[src/rtl/pid_pkg.sv]
// Shared definitions for the PID duty controller: datapath widths, parameter
// defaults and the controller FSM state encoding.
package pid_pkg;

    localparam int unsigned DATA_W       = 24;               // positions, error, integral, duty
    localparam int unsigned GAIN_W       = 16;               // Q8.8 gains
    localparam int unsigned ACC_W        = 42;               // product accumulator
    localparam int unsigned PROD_W       = DATA_W + GAIN_W;  // single multiplier result

    localparam int unsigned SHIFT_DEF    = 8;
    localparam int unsigned DUTY_MAX_DEF = 1600;

    typedef enum logic [2:0] {
        IDLE,
        ERR,
        INT,
        MP,
        MI,
        MD,
        SAT
    } state_e;

endpackage : pid_pkg

[src/rtl/signed_saturate.sv]
// Combinational signed clamp. The output is limited to [-limit_i, +limit_i]
// and additionally to the representable OUT_W-bit signed range, so an
// all-ones limit yields a plain width saturation.
//   in_i    : signed value to clamp (IN_W bits)
//   limit_i : unsigned clamp magnitude (LIM_W bits)
//   out_o   : clamped signed result (OUT_W bits)
module signed_saturate #(
    parameter int unsigned IN_W  = 25,
    parameter int unsigned OUT_W = 24,
    parameter int unsigned LIM_W = 24
) (
    input  logic signed [IN_W-1:0]  in_i,
    input  logic        [LIM_W-1:0] limit_i,
    output logic signed [OUT_W-1:0] out_o
);

    localparam int unsigned MAX_IL = (IN_W > LIM_W) ? IN_W : LIM_W;
    localparam int unsigned CW     = ((MAX_IL > OUT_W) ? MAX_IL : OUT_W) + 2;

    logic signed [CW-1:0] x;
    logic signed [CW-1:0] lim_p;
    logic signed [CW-1:0] lim_n;
    logic signed [CW-1:0] out_max;
    logic signed [CW-1:0] out_min;
    logic signed [CW-1:0] hi;
    logic signed [CW-1:0] lo;
    logic signed [CW-1:0] r;
    logic                 sat_unused;

    // Work at a width wide enough that no intermediate can overflow.
    always_comb begin
        x       = {{(CW-IN_W){in_i[IN_W-1]}}, in_i};
        lim_p   = {{(CW-LIM_W){1'b0}}, limit_i};
        lim_n   = -lim_p;
        out_max = {{(CW-OUT_W+1){1'b0}}, {(OUT_W-1){1'b1}}};
        out_min = ~out_max;
        hi      = (lim_p < out_max) ? lim_p : out_max;
        lo      = (lim_n > out_min) ? lim_n : out_min;
        if (x > hi) begin
            r = hi;
        end else if (x < lo) begin
            r = lo;
        end else begin
            r = x;
        end
    end

    // Upper bits are known to be sign copies after the clamp.
    assign sat_unused = ^r[CW-1:OUT_W];
    assign out_o      = r[OUT_W-1:0];

endmodule : signed_saturate

[src/rtl/pid_duty_controller.sv]
// Sequential PID controller producing a signed PWM duty.
// One update strobe runs a fixed 7-state computation through a single shared
// 24x16 multiplier; the result is registered on duty with a one-cycle valid.
//   clk, reset          : clock and synchronous active-high reset
//   enable              : low forces idle, zero duty, cleared integrator
//   update              : one-cycle strobe starting a computation (ignored when busy)
//   setpoint, position  : signed 24-bit target and measurement
//   Kp, Ki, Kd          : signed Q8.8 gains
//   integral_limit      : unsigned integrator clamp magnitude
//   duty, valid, busy   : registered signed duty, update pulse, computation active
module pid_duty_controller
    import pid_pkg::*;
#(
    parameter int unsigned DUTY_MAX = DUTY_MAX_DEF,
    parameter int unsigned SHIFT    = SHIFT_DEF
) (
    input  logic                     clk,
    input  logic                     reset,
    input  logic                     enable,
    input  logic                     update,
    input  logic signed [DATA_W-1:0] setpoint,
    input  logic signed [DATA_W-1:0] position,
    input  logic signed [GAIN_W-1:0] Kp,
    input  logic signed [GAIN_W-1:0] Ki,
    input  logic signed [GAIN_W-1:0] Kd,
    input  logic        [DATA_W-1:0] integral_limit,
    output logic signed [DATA_W-1:0] duty,
    output logic                     valid,
    output logic                     busy
);

    state_e                   state_q, state_d;
    logic signed [DATA_W-1:0] sp_q, sp_d;
    logic signed [DATA_W-1:0] pos_q, pos_d;
    logic signed [DATA_W-1:0] err_q, err_d;
    logic signed [DATA_W-1:0] integ_q, integ_d;
    logic signed [DATA_W-1:0] deriv_q, deriv_d;
    logic signed [DATA_W-1:0] prev_q, prev_d;
    logic signed [DATA_W-1:0] duty_q, duty_d;
    logic signed [ACC_W-1:0]  acc_q, acc_d;
    logic                     valid_q, valid_d;
    logic                     busy_q, busy_d;

    logic signed [DATA_W:0]   err_raw;
    logic signed [DATA_W:0]   int_sum;
    logic signed [DATA_W:0]   deriv_raw;
    logic signed [DATA_W-1:0] err_sat;
    logic signed [DATA_W-1:0] int_sat;
    logic signed [DATA_W-1:0] deriv_sat;
    logic signed [DATA_W-1:0] duty_sat;
    logic signed [ACC_W-1:0]  acc_shift;
    logic signed [DATA_W-1:0] mul_a;
    logic signed [GAIN_W-1:0] mul_b;
    logic signed [PROD_W-1:0] product;

    localparam logic [DATA_W-1:0] FULL_RANGE = {DATA_W{1'b1}};

    // 25-bit intermediates; saturated back to 24 bits below.
    assign err_raw   = (DATA_W+1)'(sp_q)    - (DATA_W+1)'(pos_q);
    assign int_sum   = (DATA_W+1)'(integ_q) + (DATA_W+1)'(err_q);
    assign deriv_raw = (DATA_W+1)'(err_q)   - (DATA_W+1)'(prev_q);
    assign acc_shift = acc_q >>> SHIFT;

    signed_saturate #(.IN_W(DATA_W+1), .OUT_W(DATA_W), .LIM_W(DATA_W)) u_sat_err (
        .in_i(err_raw), .limit_i(FULL_RANGE), .out_o(err_sat)
    );

    signed_saturate #(.IN_W(DATA_W+1), .OUT_W(DATA_W), .LIM_W(DATA_W)) u_sat_int (
        .in_i(int_sum), .limit_i(integral_limit), .out_o(int_sat)
    );

    signed_saturate #(.IN_W(DATA_W+1), .OUT_W(DATA_W), .LIM_W(DATA_W)) u_sat_deriv (
        .in_i(deriv_raw), .limit_i(FULL_RANGE), .out_o(deriv_sat)
    );

    signed_saturate #(.IN_W(ACC_W), .OUT_W(DATA_W), .LIM_W(DATA_W)) u_sat_duty (
        .in_i(acc_shift), .limit_i(DATA_W'(DUTY_MAX)), .out_o(duty_sat)
    );

    // Operand select for the one shared multiplier.
    always_comb begin
        mul_a = err_q;
        mul_b = Kp;
        case (state_q)
            MI:      begin mul_a = integ_q; mul_b = Ki; end
            MD:      begin mul_a = deriv_q; mul_b = Kd; end
            default: begin mul_a = err_q;   mul_b = Kp; end
        endcase
    end

    assign product = PROD_W'(mul_a) * PROD_W'(mul_b);

    // Next-state and datapath update.
    always_comb begin
        state_d = state_q;
        sp_d    = sp_q;
        pos_d   = pos_q;
        err_d   = err_q;
        integ_d = integ_q;
        deriv_d = deriv_q;
        prev_d  = prev_q;
        duty_d  = duty_q;
        acc_d   = acc_q;
        valid_d = 1'b0;

        case (state_q)
            IDLE: begin
                if (update) begin
                    sp_d    = setpoint;
                    pos_d   = position;
                    state_d = ERR;
                end
            end
            ERR: begin
                err_d   = err_sat;
                acc_d   = '0;
                state_d = INT;
            end
            INT: begin
                integ_d = int_sat;
                deriv_d = deriv_sat;
                state_d = MP;
            end
            MP: begin
                acc_d   = acc_q + ACC_W'(product);
                state_d = MI;
            end
            MI: begin
                acc_d   = acc_q + ACC_W'(product);
                state_d = MD;
            end
            MD: begin
                acc_d   = acc_q + ACC_W'(product);
                state_d = SAT;
            end
            SAT: begin
                duty_d  = duty_sat;
                prev_d  = err_q;
                valid_d = 1'b1;
                state_d = IDLE;
            end
            default: state_d = IDLE;
        endcase

        // Disable overrides everything, including an in-flight result.
        if (!enable) begin
            state_d = IDLE;
            duty_d  = '0;
            integ_d = '0;
            prev_d  = '0;
            acc_d   = '0;
            valid_d = 1'b0;
        end

        busy_d = (state_d != IDLE);
    end

    always_ff @(posedge clk) begin
        if (reset) begin
            state_q <= IDLE;
            sp_q    <= '0;
            pos_q   <= '0;
            err_q   <= '0;
            integ_q <= '0;
            deriv_q <= '0;
            prev_q  <= '0;
            duty_q  <= '0;
            acc_q   <= '0;
            valid_q <= 1'b0;
            busy_q  <= 1'b0;
        end else begin
            state_q <= state_d;
            sp_q    <= sp_d;
            pos_q   <= pos_d;
            err_q   <= err_d;
            integ_q <= integ_d;
            deriv_q <= deriv_d;
            prev_q  <= prev_d;
            duty_q  <= duty_d;
            acc_q   <= acc_d;
            valid_q <= valid_d;
            busy_q  <= busy_d;
        end
    end

    assign duty  = duty_q;
    assign valid = valid_q;
    assign busy  = busy_q;

endmodule : pid_duty_controller

[config.mk]
export PLATFORM = asap7
export DESIGN_NAME = pid_duty_controller
export DESIGN_NICKNAME = d
export VERILOG_FILES = /design/src/rtl/pid_pkg.sv /design/src/rtl/signed_saturate.sv /design/src/rtl/pid_duty_controller.sv
export SDC_FILE = /design/constraint.sdc
export NUM_CORES = 2
export LEC_CHECK = 0
export ABC_CLOCK_PERIOD_IN_PS = 1950
export BUFFER_PORTS_ARGS = -buffer_cell BUFx3_ASAP7_75t_R
export CAP_MARGIN = 20
export CELL_PAD_IN_SITES_DETAIL_PLACEMENT = 1
export CELL_PAD_IN_SITES_GLOBAL_PLACEMENT = 2
export CORE_MARGIN = 3
export CORE_UTILIZATION = 37
export CORNER = WC
export CTS_BUF_LIST = BUFx4_ASAP7_75t_R
export DETAILED_ROUTE_END_ITERATION = 12
export GPL_TIMING_DRIVEN = 1
export PLACE_DENSITY_LB_ADDON = 0.1
export RECOVER_POWER = 50
export SYNTH_ARGS = -nofsm -noshare
export SYNTH_HDL_FRONTEND = slang
export SYNTH_SLANG_ARGS = --single-unit
[constraint.sdc]
# times in ps, capacitances in fF
create_clock -name clk -period 1950 [get_ports clk]
set_clock_uncertainty 15 [all_clocks]
set_input_delay 390 -clock clk [delete_from_list [all_inputs] [get_ports clk]]
set_output_delay 390 -clock clk [all_outputs]
set_load 2 [all_outputs]
# Word level (Yosys, flattened, before mapping)
# Index checks and enable logic that the tools add are counted.
# op_classes
reduce_logical,6
mux,17
mul,1
eq_ne,6
shift,0
n_addsub,5
div,0
n_bitwise,1
n_lt_le_gt_ge,10
# op_table
operator,count
$mux W24,9
$pmux W42 S2,1
$gt A25 B24 Y1 const B,2
$lt A25 B24 Y1 const B,2
$sub A24 B24 Y25,2
$pmux W24 S2,1
$add A42 B40 Y42,1
$mul A24 B16 Y40,1
$gt A34 B12 Y1 const B,1
$lt A34 B12 Y1 const B,1
$pmux W16 S2,1
$gt A27 B24 Y1 const B,1
$lt A25 B27 Y1,1
$mux W27,1
$neg A24 Y27,1
$add A24 B24 Y25,1
$gt A25 B25 Y1,1
$lt A24 B23 Y1 const B,1
$pmux W3 S6,1
$eq A3 B3 Y1 const B,3
$eq A3 B2 Y1 const B,2
$mux W3,2
$eq A3 B1 Y1 const B,1
$logic_not A3 Y1,1
7 further kinds,7
# totals
input_bits,124
ff_bits,215
rom_bits,0
ramBits,0
latch_bits,0
out_inout_bits,26
memories,0

# Depth between registers and ports, before layout
# logic_depth
ltp_word,6
depth_mapped,35
ltp_nobuf,32

# By module
# A second synthesis with hierarchy kept.
# unflattened
hier_cells,5686
area_unflattened_um2,615.611
# modules_own_cells
mod,n_inst,seq_area_each_um2,area_per_inst_um2,cells_each
pid_duty_controller,1,62.694,419.365,3800
signed_saturate (u_sat_deriv ...),3,0.000,48.274,464
signed_saturate (u_sat_duty),1,0.000,51.424,494

# Least setup slack after synthesis
# No wires, ideal clock.
# synth_path
kind,input to register
from,input Ki[2]
to,register acc_q[40]
arrival_ps,1883.9
required_time_ps,1906.7
setup_ps,28.3
path_stages,28
setup_slack_ps,22.8
cell_sequence,AND2x2 AO21x1 OAI21x1 BUFx2 OR2x2 FAx1 OAI21x1 AND4x1 FAx1 INVx1 AND2x2 OA211x2 AO21x1 BUFx2 FAx1 AND2x2 AO32x1 OR5x1 AO221x1 AND5x1 AO222x2 AO21x1 OA211x2 OA21x2 OA21x2 OR4x1 INVx1 OA21x2
# synth_via
elab_chain_cells,4
# synth_rtl
item,line,text
"start, declared",pid_duty_controller.sv:24,"input logic signed [GAIN_W-1:0] Ki,"
$pmux W16 S2,pid_duty_controller.sv:84,case (state_q)
$mul A24 B16 Y40,pid_duty_controller.sv:91,assign product = PROD_W'(mul_a) * PROD_W'(mul_b);
$add A42 B40 Y42,"pid_duty_controller.sv:125, pid_duty_controller.sv:129, pid_duty_controller.sv:133",
$pmux W42 S2,pid_duty_controller.sv:106,case (state_q)
"end signal, assigned",pid_duty_controller.sv:168,acc_q <= '0;
"end signal, assigned",pid_duty_controller.sv:180,acc_q <= acc_d;
"end, declared",pid_duty_controller.sv:40,"logic signed [ACC_W-1:0] acc_q, acc_d;"
# Every way passes these cells.
# A chain may end at the register's enable or synchronous reset.

# Final worst setup path
# layout_path
from,register state_q[2]
to,register acc_q[38]
# layout_via
elab_chain_cells,5
word_cells_on_any_way,11
cone_classes,add/sub: 1; mul: 1; eq/ne: 4; mux: 3; reduce/logical: 2
# layout_rtl
item,line,text
"start, declared",pid_duty_controller.sv:32,"state_e state_q, state_d;"
"start signal, assigned",pid_duty_controller.sv:172,state_q <= state_d;
$eq A3 B3 Y1,"pid_duty_controller.sv:84, pid_duty_controller.sv:106",
$pmux W24 S2 / $pmux W16 S2 (equally long branches),pid_duty_controller.sv:84,
$mul A24 B16 Y40,pid_duty_controller.sv:91,
$add A42 B40 Y42,"pid_duty_controller.sv:125, pid_duty_controller.sv:129, pid_duty_controller.sv:133",
$pmux W42 S2,pid_duty_controller.sv:106,
# Parallel ways exist; a longest one is shown, timed or not.

==> impl.org <==
** Synth
- Top cells by area in the synthesized netlist :: FAx1 (19%), DFFHQNx1 (13%), INVx1 (8.3%), NOR2x1 (6.5%), XNOR2x2 (6.2%)
- Fraction of the mapped netlist area in compound gates :: 17.7%
- Synthesized netlist net count :: 4,507
- Top-area cell type share of the netlist area :: 19.4%
- Of the total synthesized cell area, the portion taken by AND, OR, NAND and NOR gates is 21.5%.
- Largest family of logic cells by synthesized area :: adder cells
- Primary flip-flop cell chosen by synthesis mapping :: DFFHQNx1
- Summing the areas of all xor and xnor instances in the mapped netlist gives 10.2% of the synthesized area.
- By instance count, the leading cell after synthesis is INVx1.
- After synthesis, the most frequently instantiated cells are INVx1 (841), FAx1 (421), NOR2x1 (331).
- FF+latch count, synth :: 203
- Sequential share of the synthesized area :: 13.3%
- Synthesized area divided by synthesized cell count :: 0.112 um2
- Summing every instance area after synthesis gives 444 um2.
- After Yosys synthesis, full adders, half adders and majority gates account for 23.3% of the synthesized area.
- Leading area contributor after synthesis :: FAx1
- Library cells used by synthesis :: 45
- Synthesis produced a netlist whose cell count is 3,962.
- For this run, the number of Yosys warnings is 1.
- For this run, asynchronously set or reset flops after synthesis account for 0%.

** Run status
- The run finished with clean final reports.

** Route
- For this block, the via count after detailed routing is 31,200.
- For this run, the detailed router's first-pass iteration total came to 4.
- Dividing the detail-routed via count by the number of cells gives 7.30.
- Post-detailed-route DRC marker count :: 0
- The first routing iteration left 599 violations.
- Final ANT Viol Nets :: 0
- Total wire length after detailed routing :: 12.2 mm
- After detailed routing, the average wire length per cell comes to 2.85 um.

** Floorplanning
- Placeable Area :: 1190 um2
- The die covers 1650 um2.
- For this configuration, the core starts out at a cell density of 37.4%.
- Die Width :: 40.6 um
- Measured along the y axis, the die boundary spans 40.6 um.
- The initialized floorplan defines 127 standard-cell rows.
- Number of ports placed on the die boundary :: 150

** Worst setup path
- WS Path Type :: flip-flop to flip-flop
- Of all nets on the critical path, the largest fanout is 23.
- The worst setup path is captured at a flip-flop.
- At the worst endpoint, the required time is 2053 ps.
- Setup crit start kind :: flip-flop
- Data arrives at the worst endpoint at 1914 ps.

** Flow run
- Across the run, the number of max-cap violations was 0.

** Clock tree
- The clock tree synthesis step divided the H-tree into 2 levels.
- TritonCTS built the clock tree.
- Total of cells resized after clock tree synthesis :: 0
- Clock buffers created by TritonCTS :: 41
- The clock passes through at most 3 buffers.
- Clock tree root driver cell :: BUFx4
- Buffers added to address setup during post-CTS repair amount to 0.
- The clock net in this run drives a total of 203 sinks.
- Cts-stage hold buffer count :: 0
- Clock-pin slew was measured on the worst setup and hold paths at 31 ps.
- The clock reaches the later pin of the worst-skew pair after 152 ps.

** GRT
- Wire length of the first global-routing pass :: 18.0 mm
- The via count of the first global-routing pass came to 30,000.
- Global routing finished with a remaining overflow of 0.
- Largest net degree at the start of global routing :: 67
- In the global route stage, overall resource usage came out at 8.69%.

** STA
- Total negative setup slack :: 0 ps
- Unrepaired setup endpoints after global routing :: no
- At the pin with the least slew margin, the transition time is 319 ps.
- Final Max Tran Viols :: 0
- Count of endpoints failing hold in the final timing report :: 0
- Headroom to the max-slew limit :: 0.400%
- Dividing the final minimum period by the clock period gives 92.9%.
- Min Clock Period, post-route :: 1811 ps
- Hold timing on the final database bottoms out at a slack of 68.0 ps.
- Timing would allow up to 552 MHz.
- Count of final setup violators :: 0

** Power and ir drop
- VDD sags by at most 0.000686 V.
- Leakage Power :: 5720 nW
- In this run the power density over the cells is 1440 nW/um2.

** Layout
- Final #Nets :: 4,471
- Fraction of final layout cells sized beyond drive strength 1 :: 36.3%
- Relative to the synthesized area, the layout overhead comes to 2.80%.
- Utilization after layout :: 38.5%
- 0 antenna diodes ended up in the layout.

** Placed design
- Number of buffer cells added on primary ports :: 149
- Detailed Place HPWL :: 10.1 mm
- At the end of routability-driven placement, the weighted congestion stood at 0.584.

** Min path
- Worst min-delay path class :: flip-flop to flip-flop
[layout by cell type, fill, tap and decap left out, drive strengths merged, types with 2 or more instances in the layout]
master  instances
INV           855
FA            421
NOR2          331
BUF           318
DFFHQN        203
AND2          190
OR2           178
XNOR2         174
NAND2         167
OA211         154
AO21          152
MAJ           133
OA21          129
XOR2          108
OR3            86
AND3           49
OAI21          46
OAI22          43
AOI21          33
AND4           28
AOI211         26
AO221          23
OR4            17
AO32           13
AO22           10
OA22            8
AND5            7
OA31            7
AO211           6
OR5             6
AOI22           6
NOR3            5
NAND3           5
AO31            5
OA221           2
AOI221          2
AO33            2
[report_power, final]
part	leakage, nW	internal [mW]	switching [mW]
logic	5090	0.213	0.249
clock network	104	0.0419	0.0404
registers	530	0.102	0.00422
[registers in the layout, indices dropped and copies added, names as in the netlist, 3 cells and up]
signal and flops:
acc_q 42, integ_q 24, sp_q 24, state_q 3, duty 12, deriv_q 24
prev_q 24, pos_q 24, err_q 24
[routing by layer]
layer	vias up	wire (um)	GRT usage, %
M6	0	0	0
M7	-	0	0
M3	1116	6030	18.1
M2	18600	5170	20.6
M1	11300	-	-
M4	190	651	1.52
M5	2	307	1.53
[cells by family after synthesis]
kind of cell	Yosys count
AOI/OAI and AO/OA	670
and+or+nand+nor	1069
xor gates and xnor gates	282
DFF	203
adders and majority gates	554
buffers and inverters	1184
[cell type report]
type / count / area, um2
fill: 7687 / 729
multi-input combinational: 2575 / 322
sequential: 203 / 59.2
inverter: 844 / 37.0
timing repair buffer: 261 / 21.5
tap: 318 / 9.27
clock buffer: 57 / 5.82
clock inverter: 11 / 0.729
[metrics by stage]
step	area [um2]	std cells	worst slack [ps]	power, mW
2_1_floorplan	444	3962	22.8	0.517
3_3_place_gp	450	4201	44.6	0.579
3_5_place_dp	450	4201	32.4	0.577
4_1_cts	456	4269	132	0.661
5_1_grt	456	4269	74.1	0.686
6_report	456	4269	139	0.656
[worst max-delay path, cell delays in order, from the launching register on]
cell	delay, ps
DFFHQNx1	112
INVx2	74
AND2x2	105
AND2x2	51
AO21x1	76
BUFx2	103
OR2x2	56
FAx1	100
FAx1	128
XOR2x2	68
XOR2x2	58
FAx1	71
INVx1	34
FAx1	148
AND2x2	69
OR3x1	46
AO21x1	34
AND5x1	38
AO222x2	69
AO21x1	47
OA211x2	64
OA21x2	48
OA21x2	43
OA21x2	39
XOR2x2	41
OAI22x1	20
[final timing paths]
kind / cells after the start / slack, ps / start / end
hold reg to reg: 1 / 68 / acc_q[7]$_SDFFE_PP0P_ / acc_q[7]$_SDFFE_PP0P_
setup reg to reg: 25 / 139 / state_q[2]$_SDFF_PP0_ / acc_q[38]$_SDFFE_PP0P_
setup / recovery: 25 / 139 / state_q[2]$_SDFF_PP0_ / acc_q[38]$_SDFFE_PP0P_
hold / removal: 1 / 68 / acc_q[7]$_SDFFE_PP0P_ / acc_q[7]$_SDFFE_PP0P_
Power figures use the tool's default switching activity.
